`config.mk`:
```
export PLATFORM = asap7
export DESIGN_NAME = alu_bitserial_seq_flat
export DESIGN_NICKNAME = d
export VERILOG_FILES = /design/src/rtl/alu_bitserial_seq_if.sv /design/src/rtl/alu_bitserial_seq.sv /design/src/flat_wrapper.sv
export SDC_FILE = /design/constraint.sdc
export NUM_CORES = 1
export LEC_CHECK = 0
export ABC_AREA = 1
export BUFFER_PORTS_ARGS = -buffer_cell BUFx2_ASAP7_75t_R
export CAP_MARGIN = 20
export CORE_MARGIN = 1.5
export CORE_UTILIZATION = 60
export CORNER = WC
export DETAILED_ROUTE_END_ITERATION = 10
export PLACE_DENSITY = 0.87
export SLEW_MARGIN = 15
export SYNTH_ARGS = -nofsm -noshare
export SYNTH_HDL_FRONTEND = slang
export SYNTH_SLANG_ARGS = --single-unit
```
`constraint.sdc`:
```
# times in ps, capacitances in fF
create_clock -name i_clk -period 560 [get_ports i_clk]
set_clock_uncertainty 10 [all_clocks]
set_input_delay 112 -clock i_clk [delete_from_list [all_inputs] [get_ports i_clk]]
set_output_delay 112 -clock i_clk [all_outputs]
set_load 0.5 [all_outputs]
```
`src/rtl/alu_bitserial_seq_if.sv`:
```
// CPU-side Start/Done bundle for alu_bitserial_seq; the abort member exists only
// when ALU_SEQ_ABORT_EN is defined.
interface alu_bitserial_seq_if #(
    parameter int WIDTH = 16
);
    logic             start;
    logic [3:0]       ctrl;
    logic [WIDTH-1:0] op_a;
    logic [WIDTH-1:0] op_b;
`ifdef ALU_SEQ_ABORT_EN
    logic             abort;
`endif
    logic             busy;
    logic             done;
    logic [WIDTH-1:0] result;
    logic             carry_out;
    logic             overflow;
    logic             zero;
    logic             invalid;

`ifdef ALU_SEQ_ABORT_EN
    modport master (output start, ctrl, op_a, op_b, abort,
                    input  busy, done, result, carry_out, overflow, zero, invalid);
    modport slave  (input  start, ctrl, op_a, op_b, abort,
                    output busy, done, result, carry_out, overflow, zero, invalid);
`else
    modport master (output start, ctrl, op_a, op_b,
                    input  busy, done, result, carry_out, overflow, zero, invalid);
    modport slave  (input  start, ctrl, op_a, op_b,
                    output busy, done, result, carry_out, overflow, zero, invalid);
`endif
endinterface

```
`src/rtl/alu_bitserial_seq.sv`:
```
// Bit-serial sequencer driving one external 1-bit ALU slice, LSB first.
// Optional feature: define ALU_SEQ_ABORT_EN to add an abort input on the CPU bundle.
module alu_bitserial_seq #(
    parameter int WIDTH = 16
) (
    input  logic                i_clk,
    input  logic                i_rst_n,
    alu_bitserial_seq_if.slave  io_cpu,
    output logic                o_slice_a,
    output logic                o_slice_b,
    output logic                o_slice_cin,
    output logic                o_slice_ainvert,
    output logic                o_slice_binvert,
    output logic                o_slice_less,
    output logic [2:0]          o_slice_op,
    input  logic                i_slice_result,
    input  logic                i_slice_carry_out
);
    localparam int            CW   = (WIDTH > 1) ? $clog2(WIDTH) : 1;
    localparam logic [CW-1:0] LAST = CW'(WIDTH - 1);

    typedef enum logic [1:0] {S_IDLE, S_RUN, S_SLT2, S_DONE} state_t;

    state_t           r_state, w_state_nxt;
    logic [CW-1:0]    r_cnt;
    logic             r_carry, r_set;
    logic [2:0]       r_slice_op;
    logic             r_binv, r_is_slt, r_arith, r_invalid;
    logic [WIDTH-1:0] r_result, r_a_sh, r_b_sh;
    logic             r_carry_out, r_overflow, r_zero;

    logic             w_accept, w_abort, w_last;
    logic [WIDTH-1:0] w_result_nxt;
    logic [2:0]       w_dec_op;
    logic             w_dec_binv, w_dec_slt, w_dec_arith, w_dec_invalid;

    assign w_accept     = ((r_state == S_IDLE) || (r_state == S_DONE)) && io_cpu.start;
    assign w_last       = (r_cnt == LAST);
    assign w_result_nxt = {i_slice_result, r_result[WIDTH-1:1]};
`ifdef ALU_SEQ_ABORT_EN
    assign w_abort      = io_cpu.abort && ((r_state == S_RUN) || (r_state == S_SLT2));
`else
    assign w_abort      = 1'b0;
`endif

    // SUB and SLT both subtract: invert B and seed the carry with 1
    always_comb begin
        w_dec_op      = 3'b000;
        w_dec_binv    = 1'b0;
        w_dec_slt     = 1'b0;
        w_dec_arith   = 1'b0;
        w_dec_invalid = 1'b0;
        case (io_cpu.ctrl)
            4'b0000: w_dec_op = 3'b000;
            4'b0001: w_dec_op = 3'b010;
            4'b0010: w_dec_op = 3'b011;
            4'b0011: begin w_dec_op = 3'b100; w_dec_arith = 1'b1; end
            4'b0100: begin w_dec_op = 3'b100; w_dec_arith = 1'b1; w_dec_binv = 1'b1; end
            4'b0101: begin
                w_dec_op = 3'b100; w_dec_arith = 1'b1; w_dec_binv = 1'b1; w_dec_slt = 1'b1;
            end
            default: w_dec_invalid = 1'b1;
        endcase
    end

    always_ff @(posedge i_clk or negedge i_rst_n) begin
        if (!i_rst_n) r_state <= S_IDLE;
        else          r_state <= w_state_nxt;
    end

    always_comb begin
        w_state_nxt     = r_state;
        o_slice_a       = 1'b0;
        o_slice_b       = 1'b0;
        o_slice_cin     = 1'b0;
        o_slice_ainvert = 1'b0;
        o_slice_binvert = 1'b0;
        o_slice_less    = 1'b0;
        o_slice_op      = 3'b000;
        case (r_state)
            S_IDLE: if (io_cpu.start) w_state_nxt = S_RUN;
            S_RUN: begin
                o_slice_a       = r_a_sh[0];
                o_slice_b       = r_b_sh[0] & ~r_invalid;
                o_slice_cin     = r_carry;
                o_slice_binvert = r_binv;
                o_slice_op      = r_slice_op;
                if (w_abort)     w_state_nxt = S_IDLE;
                else if (w_last) w_state_nxt = r_is_slt ? S_SLT2 : S_DONE;
            end
            S_SLT2: begin
                o_slice_op   = 3'b101;
                o_slice_less = r_set && (r_cnt == '0);
                if (w_abort)     w_state_nxt = S_IDLE;
                else if (w_last) w_state_nxt = S_DONE;
            end
            S_DONE: w_state_nxt = io_cpu.start ? S_RUN : S_IDLE;
            default: w_state_nxt = S_IDLE;
        endcase
    end

    // ---- bit-serial datapath: result collection, carry chain and flags ----
    always_ff @(posedge i_clk or negedge i_rst_n) begin
        if (!i_rst_n) begin
            r_cnt       <= '0;
            r_carry     <= 1'b0;
            r_set       <= 1'b0;
            r_slice_op  <= 3'b000;
            r_binv      <= 1'b0;
            r_is_slt    <= 1'b0;
            r_arith     <= 1'b0;
            r_invalid   <= 1'b0;
            r_result    <= '0;
            r_carry_out <= 1'b0;
            r_overflow  <= 1'b0;
            r_zero      <= 1'b0;
        end else if (w_accept) begin
            r_cnt       <= '0;
            r_carry     <= w_dec_binv;
            r_slice_op  <= w_dec_op;
            r_binv      <= w_dec_binv;
            r_is_slt    <= w_dec_slt;
            r_arith     <= w_dec_arith;
            r_invalid   <= w_dec_invalid;
            r_result    <= '0;
            r_carry_out <= 1'b0;
            r_overflow  <= 1'b0;
            r_zero      <= 1'b0;
        end else if (w_abort) begin
            r_invalid   <= 1'b0;
            r_result    <= '0;
            r_carry_out <= 1'b0;
            r_overflow  <= 1'b0;
            r_zero      <= 1'b0;
        end else if (r_state == S_RUN) begin
            r_result <= w_result_nxt;
            r_carry  <= i_slice_carry_out;
            r_cnt    <= w_last ? '0 : r_cnt + 1'b1;
            if (w_last) begin
                // carry into the MSB is r_carry; set = signed "less than" of the difference
                if (r_arith) begin
                    r_carry_out <= i_slice_carry_out;
                    r_overflow  <= r_carry ^ i_slice_carry_out;
                end
                r_set <= i_slice_result ^ r_carry ^ i_slice_carry_out;
                if (!r_is_slt) r_zero <= ~r_invalid && (w_result_nxt == '0);
            end
        end else if (r_state == S_SLT2) begin
            r_result <= w_result_nxt;
            r_cnt    <= w_last ? '0 : r_cnt + 1'b1;
            if (w_last) r_zero <= (w_result_nxt == '0);
        end
    end

    // Operand shift registers carry no control state, so they need no reset
    always_ff @(posedge i_clk) begin
        if (w_accept) begin
            r_a_sh <= io_cpu.op_a;
            r_b_sh <= io_cpu.op_b;
        end else if (r_state == S_RUN) begin
            r_a_sh <= r_a_sh >> 1;
            r_b_sh <= r_b_sh >> 1;
        end
    end

    assign io_cpu.busy      = (r_state == S_RUN) || (r_state == S_SLT2);
    assign io_cpu.done      = (r_state == S_DONE);
    assign io_cpu.result    = r_result;
    assign io_cpu.carry_out = r_carry_out;
    assign io_cpu.overflow  = r_overflow;
    assign io_cpu.zero      = r_zero;
    assign io_cpu.invalid   = r_invalid;
endmodule

```
`src/flat_wrapper.sv`:
```
// flat-port wrapper written by rule: the top's interface ports become plain ports
module alu_bitserial_seq_flat 
#(
    parameter int WIDTH = 16
)
  (i_clk, i_rst_n, o_slice_a, o_slice_b, o_slice_cin, o_slice_ainvert, o_slice_binvert, o_slice_less, o_slice_op, i_slice_result, i_slice_carry_out, io_cpu_start, io_cpu_ctrl, io_cpu_op_a, io_cpu_op_b, io_cpu_busy, io_cpu_done, io_cpu_result, io_cpu_carry_out, io_cpu_overflow, io_cpu_zero, io_cpu_invalid);
  alu_bitserial_seq_if #(.WIDTH(WIDTH)) io_cpu_i ();
  input  logic i_clk;
  input  logic i_rst_n;
  output logic o_slice_a;
  output logic o_slice_b;
  output logic o_slice_cin;
  output logic o_slice_ainvert;
  output logic o_slice_binvert;
  output logic o_slice_less;
  output logic [2:0] o_slice_op;
  input  logic i_slice_result;
  input  logic i_slice_carry_out;
  input wire logic [$bits(io_cpu_i.start)-1:0] io_cpu_start;
  input wire logic [$bits(io_cpu_i.ctrl)-1:0] io_cpu_ctrl;
  input wire logic [$bits(io_cpu_i.op_a)-1:0] io_cpu_op_a;
  input wire logic [$bits(io_cpu_i.op_b)-1:0] io_cpu_op_b;
  output wire logic [$bits(io_cpu_i.busy)-1:0] io_cpu_busy;
  output wire logic [$bits(io_cpu_i.done)-1:0] io_cpu_done;
  output wire logic [$bits(io_cpu_i.result)-1:0] io_cpu_result;
  output wire logic [$bits(io_cpu_i.carry_out)-1:0] io_cpu_carry_out;
  output wire logic [$bits(io_cpu_i.overflow)-1:0] io_cpu_overflow;
  output wire logic [$bits(io_cpu_i.zero)-1:0] io_cpu_zero;
  output wire logic [$bits(io_cpu_i.invalid)-1:0] io_cpu_invalid;
  assign io_cpu_i.start = io_cpu_start;
  assign io_cpu_i.ctrl = io_cpu_ctrl;
  assign io_cpu_i.op_a = io_cpu_op_a;
  assign io_cpu_i.op_b = io_cpu_op_b;
  assign io_cpu_busy = io_cpu_i.busy;
  assign io_cpu_done = io_cpu_i.done;
  assign io_cpu_result = io_cpu_i.result;
  assign io_cpu_carry_out = io_cpu_i.carry_out;
  assign io_cpu_overflow = io_cpu_i.overflow;
  assign io_cpu_zero = io_cpu_i.zero;
  assign io_cpu_invalid = io_cpu_i.invalid;
  alu_bitserial_seq #(.WIDTH(WIDTH)) u_core (.i_clk(i_clk), .i_rst_n(i_rst_n), .io_cpu(io_cpu_i), .o_slice_a(o_slice_a), .o_slice_b(o_slice_b), .o_slice_cin(o_slice_cin), .o_slice_ainvert(o_slice_ainvert), .o_slice_binvert(o_slice_binvert), .o_slice_less(o_slice_less), .o_slice_op(o_slice_op), .i_slice_result(i_slice_result), .i_slice_carry_out(i_slice_carry_out));
endmodule
```
==> summary.txt, run 1 <==
Final min period = 531 ps
htree depth = 3
Switch Pwr = 183 uW
Crit. End Element = output port
Core ar. = 72.8 um2
total CTS buffers = 9
Chip Width = 11.7 um
CP max FO = 7
total grt overflow = 0
Clock Tree Buf Depth = 2
Seq/Total Area, Yosys = 47.7%
drt pass-1 iters = 4
Fmax = 1880 MHz
FF/Latch Area = 21.8 um2
vias in the first global route = 3040
worst hold path depth = 3
Pins Over Slew Limit = 0
Avg WL per Cell = 1.65 um
# DRC = 0
Overall Global Routing Usage = 7.61%
Final WS setup = 28.8 ps
hold_buf cts = 0
Net Sw Frac = 37.4%
cell internal pwr = 305 uW
Rel. slew slack = 30.6%
Setup CP Type = flip-flop to output port
worst-skew pair later-pin latency = 92 ps
fraction of layout cells with a size suffix above 1 = 25.7%
CTS tree = built
pre-CTS WS = 60.5 ps
Placed Instances = 476
max cap viols = 0
hold path start = io_cpu_op_b[0]
DR vias = 3082
Finished Cell Area = 55.3 um2
ANT cells = 0
clock-pin slew on the worst setup and hold paths = 50 ps
Min-Delay Path Class = primary input to flip-flop
DP Area = 53.4 um2
#FFs+latches synth = 65
busiest grt layer = M2
Layout Cells excl Fill = 497
hold path endpoint = u_core.r_b_sh[0]$_DFFE_PP_
RSZ-0062 raised after global routing = false
setup total negative slack = 0 ps
GR Util M3 = 15.0%
FF-to-FF Start = u_core.r_state[0]$_DFFE_PN0P_
M2 global-route usage = 15.9%
average size of a mapped cell = 0.142 um2
die area = 138 um2
Reg2Reg Depth = 6
Synth Cell Area = 45.8 um2
Cell variety after synth = 27
nets = 471
fin util = 76.0%
Antenna Nets Post-Route = 0
Port Buffers = 70
Worst Path Arrival = 409 ps
RePlAce Congestion = 0.548
Die Ht = 11.7 um
period utilization = 94.8%
Worst-Margin Slew = 222 ps
CP required = 438 ps
Fillers = 384
P_leak = 548 nW
hpwl dp = 639 um
yosys warns = 1
# IOs = 72
M4 global-route usage = 3.10%
largest net degree at the start of global routing = 34
Seq pwr share = 43.1%
R2R Setup Slk = 76 ps
Total Wirelength = 820 um
Comb pwr share = 42.7%
Root Buffer = BUFx2
status = completed
first-pass GRT wire length = 1.37 mm
Initial Utilization = 62.9%
Final Hold Violating Endpoints = 0
vias per cell = 6.20
Initial DRC Count = 96
Worst IR Drop VDD = 2.66 mV
setup violators final = 0
Cell Rows = 31
clock network fraction of total power = 14.2%
Reg2Reg Capture Point = u_core.r_cnt[0]$_DFFE_PN0P_
Layout area overhead = 20.8%
PwrDens = 8840 nW/um2
crit path launch type = flip-flop
clock sinks = 65
Synth Instances = 322
area occupied by multi-input gates = 19.6 um2
==> cells by family after synthesis <==
family,count (synthesis),share of synthesized area (%)
flip-flops,65,47.7
XOR/XNOR,4,1.40
AO/OA/AOI/OAI,106,28.9
buffers and inverters,85,9.33
other,2,0.191
AND/OR/NAND/NOR,60,12.4
==> critical path: stages, from the launching register on <==
cell	delay (ps)
DFFASRHQNx1	131
INVx1	49
NOR2x1	44
AND5x1	66
BUFx2	28
==> how the worst max path moves through the flow <==
| stage | start | end | slack (ps) | depth (start not counted) |
|---|---|---|---|---|
| after global placement | u_core.r_state[1]$_DFFE_PN0P_ | u_core.r_cnt[0]$_DFFE_PN0P_ | 69 | 6 |
| after detailed placement | u_core.r_state[1]$_DFFE_PN0P_ | u_core.r_cnt[0]$_DFFE_PN0P_ | 61 | 6 |
| after floorplan | u_core.r_state[0]$_DFFE_PN0P_ | u_core.io_cpu.carry_out$_DFFE_PN0P_ | 183 | 7 |
| after global routing | u_core.r_state[0]$_DFFE_PN0P_ | o_slice_less | 12 | 4 |
| after CTS | u_core.r_state[0]$_DFFE_PN0P_ | io_cpu_busy | 3 | 3 |
| final | u_core.r_state[0]$_DFFE_PN0P_ | o_slice_less | 29 | 4 |
==> cells in the final DEF (no fill, tap or decap), drive strengths merged <==
cell type  netlist  routed
AO21            11      11
TIEHI            1      33
AOI22           31      31
NAND3            2       2
NAND2           20      20
OR3              1       1
NOR3             2       2
AOI21            5       5
TIELO            1       1
BUF             16      96
AND3             2       2
AND5             1       1
XOR2             3       3
DFFHQN          32      32
OA21             2       2
AND2             6       6
INV             69      70
NOR2            25      25
OAI22            1       1
DFFASRHQN       33      33
OR2              1       1
OAI21           36      36
XNOR2            1       1
AO22            20      20
==> cell usage after synthesis <==
master | number | area (um2)
DFFHQNx1 | 32 | 9.33
NAND3x1 | 2 | 0.321
TIEHIx1 | 1 | 0.0437
OAI21x1 | 36 | 4.20
NOR3x1 | 2 | 0.321
AO22x1 | 20 | 2.62
AND2x2 | 6 | 0.525
NOR2x2 | 1 | 0.146
DFFASRHQNx1 | 33 | 12.5
NAND2x1 | 19 | 1.66
AND5x1 | 1 | 0.117
BUFx3 | 6 | 0.525
AO21x1 | 11 | 0.962
AOI21x1 | 5 | 0.583
AND3x1 | 2 | 0.175
AOI22x1 | 31 | 4.52
NOR2x1 | 24 | 2.10
OA21x2 | 2 | 0.204
OR3x1 | 1 | 0.0875
TIELOx1 | 1 | 0.0437
XOR2x2 | 3 | 0.481
OAI22x1 | 1 | 0.146
NAND2x2 | 1 | 0.146
BUFx2 | 10 | 0.729
INVx1 | 69 | 3.02
OR2x2 | 1 | 0.0875
XNOR2x2 | 1 | 0.160
==> power by group through the flow <==
stage / Clock, mW / Combinational, mW / Sequential (mW)
final: 0.0693 / 0.209 / 0.211
after detailed placement: 0 / 0.207 / 0.215
after floorplan: 0 / 0.168 / 0.209
after CTS: 0.0704 / 0.208 / 0.211
after global routing: 0.0731 / 0.223 / 0.214
after global placement: 0 / 0.204 / 0.214
==> through the flow <==
step	total power [mW]	hold slack (ps)
6_report	0.488	34.1
5_1_grt	0.511	27.3
4_1_cts	0.489	30.5
3_5_place_dp	0.423	66.3
3_3_place_gp	0.418	65.5
2_1_floorplan	0.378	64.2
==> per-layer routing <==
layer	part of all wire, %	vias up	routed length (um)
M7	0	-	0
M6	0	0	0
M5	5.7	0	47
M4	11	52	89
M3	49	178	401
M2	34	1620	281
M1	-	1232	-
==> flip-flops by register name, indices dropped and copies added (netlist names) <==
register,count
u_core.io_cpu.result,16
u_core.r_a_sh,16
u_core.r_b_sh,16
u_core.r_cnt,4
u_core.r_slice_op,3
u_core.r_state,2
u_core.io_cpu.carry_out,1
u_core.io_cpu.invalid,1
u_core.io_cpu.overflow,1
u_core.io_cpu.zero,1
u_core.r_binv,1
u_core.r_carry,1
u_core.r_is_slt,1
u_core.r_set,1
==> final cells by class <==
type | count | area share [%]
Clock buffer | 15 | 2.64
Clock inverter | 1 | 0.132
Inverter | 69 | 5.46
Multi-Input combinational cell | 170 | 35.4
Sequential cell | 65 | 39.5
Tap cell | 62 | 3.27
Tie cell | 34 | 2.69
Timing Repair Buffer | 81 | 10.9
==> repair_timing <==
action / in CTS / in global routing
setup buffers: 0 / 5
setup endpoints to repair: 0 / 1
gates resized for setup: 0 / 1
Note: power is estimated with default switching activity, not from simulation.
==> run 2, diff against run 1 <==
CORE_UTILIZATION = 62   (was 60)
CTS_BUF_LIST = BUFx8_ASAP7_75t_R   (was unset)
PLACE_DENSITY = 0.89   (was 0.87)
==> summary.txt, run 2 (same netlist as run 1, synthesis figures left out) <==
Worst IR Drop VDD = 2.75 mV
Overall Global Routing Usage = 7.90%
Core ar. = 71.4 um2
RSZ-0062 raised after global routing = false
Clock Tree Buf Depth = 2
Die Ht = 11.6 um
Worst-Margin Slew = 215 ps
CP max FO = 23
# DRC = 0
htree depth = 3
max cap viols = 0
Pins Over Slew Limit = 0
Layout area overhead = 21.1%
crit path launch type = flip-flop
Worst Path Arrival = 411 ps
die area = 134 um2
period utilization = 95.1%
hpwl dp = 641 um
ANT cells = 0
vias in the first global route = 3005
drt pass-1 iters = 3
Layout Cells excl Fill = 491
DP Area = 53.4 um2
DR vias = 3138
clock sinks = 65
clock-pin slew on the worst setup and hold paths = 22 ps
PwrDens = 9130 nW/um2
Fin Hold WS = 58.3 ps
fraction of layout cells with a size suffix above 1 = 24.0%
setup violators final = 0
Final Hold Violating Endpoints = 0
Placed Instances = 475
status = completed
most frequent cells in the layout = 72 x INVx1, 71 x BUFx2, 36 x OAI21x1, 33 x DFFASRHQNx1, 33 x TIEHIx1
Final min period = 533 ps
Rel. slew slack = 32.9%
Setup CP Type = flip-flop to output port
Cell Rows = 31
post-CTS setup buffer count = 0
RePlAce Congestion = 0.549
Chip Width = 11.6 um
CP required = 438 ps
Total Wirelength = 822 um
total CTS buffers = 9
Post-CTS Resized = 0
setup total negative slack = 0 ps
most common cell after layout, fill and taps aside = INVx1
Root Buffer = BUFx8
worst-skew pair later-pin latency = 74 ps
Crit. End Element = output port
total grt overflow = 0
CTS tree = built
nets = 465
hold_buf cts = 0
Fmax = 1880 MHz
vias per cell = 6.39
Port Buffers = 70
P_leak = 554 nW
first-pass GRT wire length = 1.40 mm
Initial Utilization = 64.1%
Min-Delay Path Class = primary input to flip-flop
largest net degree at the start of global routing = 34
Initial DRC Count = 115
# IOs = 72
Avg WL per Cell = 1.67 um
Antenna Nets Post-Route = 0
Finished Cell Area = 55.4 um2
==> run 2: final timing paths <==
path | from | endpoint | slack [ps] | cells after the start
worst max register to register | u_core.r_state[1]$_DFFE_PN0P_ | u_core.r_cnt[0]$_DFFE_PN0P_ | 51 | 6
min in group asynchronous | i_rst_n | u_core.io_cpu.result[2]$_DFFE_PN0P_ | 71 | 1
worst min-delay path | io_cpu_op_b[9] | u_core.r_b_sh[9]$_DFFE_PP_ | 58 | 3
worst max-delay path | u_core.r_state[0]$_DFFE_PN0P_ | io_cpu_busy | 27 | 3
max in group asynchronous | i_rst_n | u_core.r_carry$_DFFE_PN0P_ | 425 | 1
worst min register to register | u_core.r_b_sh[12]$_DFFE_PP_ | u_core.r_b_sh[12]$_DFFE_PP_ | 66 | 1
==> run 2: layout make-up <==
type	instances	area, um2
Clock buffer	10	1.75
Clock inverter	6	0.321
Fill cell	355	16.0
Inverter	69	3.02
Multi-Input combinational cell	170	19.6
Sequential cell	65	21.8
Tap cell	62	1.81
Tie cell	34	1.49
Timing Repair Buffer	75	5.64
==> run 2: critical path, stage by stage (launching register included) <==
cell	delay, ps
DFFASRHQNx1	136
XOR2x2	78
BUFx2	71
BUFx2	48
==> run 2: layer usage <==
layer	up-vias	track usage [%]	wire [um]
M7	-	0	0
M5	0	3.69	44
M2	1681	16.0	291
M1	1220	-	-
M6	0	0	0
M4	48	3.28	81
M3	189	15.8	405
==> run 2: per-stage QoR <==
stage	total power [mW]	worst slack, ps	util (%)
2_1_floorplan	0.378	183	-
3_3_place_gp	0.418	70.7	74.7
3_5_place_dp	0.423	57.6	74.7
4_1_cts	0.509	29.7	77.6
5_1_grt	0.528	17.3	77.6
6_report	0.506	27.4	77.6
==> run 2: report_power, final <==
group | internal [mW] | switching, mW
logic | 0.0933 | 0.113
registers | 0.178 | 0.0336
clock network | 0.0492 | 0.0377
==> run 3, diff against run 2 <==
REMOVE_ABC_BUFFERS = 1   (was unset)
==> summary.txt, run 3 (same netlist as run 1, synthesis figures left out) <==
crit path from = u_core.r_state[1]$_DFFE_PN0P_
Cell Rows = 31
CP delay by family, top = flip-flops
CP max FO = 7
Layout area overhead = 21.5%
Layout Cells excl Fill = 492
Port Buffers = 70
Overall Global Routing Usage = 7.52%
largest net degree at the start of global routing = 34
setup violators final = 0
total power = 512 uW
Total Wirelength = 785 um
DR vias = 3077
Pins Over Slew Limit = 0
total grt overflow = 0
ANT cells = 0
most frequent cells in the layout = 74 x BUFx2, 69 x INVx1, 36 x OAI21x1, 33 x DFFASRHQNx1, 33 x TIEHIx1
fraction of layout cells with a size suffix above 1 = 24.9%
fin util = 77.9%
Final Hold Violating Endpoints = 0
PwrDens = 9200 nW/um2
Core ar. = 71.4 um2
Setup CP Type = flip-flop to output port
Root Buffer = BUFx8
Chip Width = 11.6 um
Initial DRC Count = 92
nets = 466
P_leak = 556 nW
Fillers = 345
drt pass-1 iters = 2
Final min period = 535 ps
clock sinks = 65
Worst Path Arrival = 413 ps
CTS tree = built
Die Ht = 11.6 um
M2 WL = 278 um
status = completed
Post-CTS Resized = 0
vias per cell = 6.25
post-CTS setup buffer count = 0
hold_buf cts = 0
hold path start = io_cpu_op_a[14]
most common cell after layout, fill and taps aside = BUFx2
Min-Delay Path Class = primary input to flip-flop
hpwl dp = 627 um
total CTS buffers = 9
WP buf/inv = 2
# DRC = 0
Rel. slew slack = 33.6%
crit path launch type = flip-flop
Worst IR Drop VDD = 3.22 mV
first-pass GRT wire length = 1.33 mm
Slowest cell on crit path = DFFASRHQNx1
clock-pin slew on the worst setup and hold paths = 23 ps
Antenna Nets Post-Route = 0
Clock Tree Buf Depth = 2
Avg WL per Cell = 1.60 um
M4 wire len = 113 um
RePlAce Congestion = 0.571
WL M3 = 366 um
# IOs = 72
Worst-Margin Slew = 212 ps
period utilization = 95.6%
vias in the first global route = 2978
Initial Utilization = 64.1%
CP required = 438 ps
Placed Instances = 476
worst-skew pair later-pin latency = 75 ps
max cap viols = 0
Crit. End Element = output port
crit path cell chain = INVx1, NOR2x1, AND3x1, BUFx2
FF-to-FF Start = u_core.r_state[1]$_DFFE_PN0P_
htree depth = 3
slowest stage delay, CP = 133 ps
die area = 134 um2
Fmax = 1870 MHz
RSZ-0062 raised after global routing = false
==> run 3: cell types whose count changed in the layout (fill, tap and decap cells not counted), sizes merged <==
cell  change
BUF       +1
==> run 3: layout make-up <==
type / count / area [um2] / area share, %
Inverter: 69 / 3.02 / 5.43
Multi-Input combinational cell: 170 / 19.6 / 35.2
Clock buffer: 10 / 1.75 / 3.15
Timing Repair Buffer: 76 / 5.63 / 10.1
Tap cell: 62 / 1.81 / 3.25
Sequential cell: 65 / 21.8 / 39.3
Tie cell: 34 / 1.49 / 2.67
Clock inverter: 6 / 0.510 / 0.918
==> run 3: path summary, 6_finish.rpt <==
check                                                       to  slack (ps)  depth (start not counted)
setup / recovery                                     o_slice_b          25                          4
hold / removal                     u_core.r_a_sh[14]$_DFFE_PP_          58                          3
setup reg to reg                   u_core.r_cnt[0]$_DFFE_PN0P_          61                          6
hold reg to reg                    u_core.r_b_sh[11]$_DFFE_PP_          66                          1
max in group asynchronous  u_core.io_cpu.result[4]$_DFFE_PN0P_         427                          1
min in group asynchronous   u_core.io_cpu.overflow$_DFFE_PN0P_          69                          1
==> run 3: stage by stage <==
stage,area [um2],setup WS [ps],TNS (ps),hold WS [ps]
detailed placement,53.3,64.8,0,66.4
finish,55.6,24.8,0,57.6
CTS,55.6,23.8,0,58.3
global placement,53.3,80.0,0,65.8
global route,55.6,9.76,0,56.7
floorplan,45.9,-85.4,-280,64.2
==> run 3: worst register-to-register path: cells and delay by family (launching register included) <==
kind	cells	stage delay [ps]
compound gates	1	26
xor+xnor	1	71
simple gates	2	111
buf+inv	2	115
flops	1	137
==> run 3: power breakdown <==
group	total, mW	leakage [nW]	internal (mW)	switching, mW
Clock	0.0937	41.1	0.0514	0.0422
Combinational	0.206	354	0.0928	0.113
Sequential	0.212	161	0.178	0.0335
Total	0.512	556	0.323	0.189
==> run 3: per-layer routing <==
metal / vias up / share of wire, % / track usage (%)
M3: 187 / 47 / 14.4
M2: 1633 / 35 / 15.8
M7: - / 0 / 0
M4: 35 / 14 / 4.79
M6: 0 / 0 / 0
M5: 0 / 3.4 / 1.98
M1: 1222 / - / -
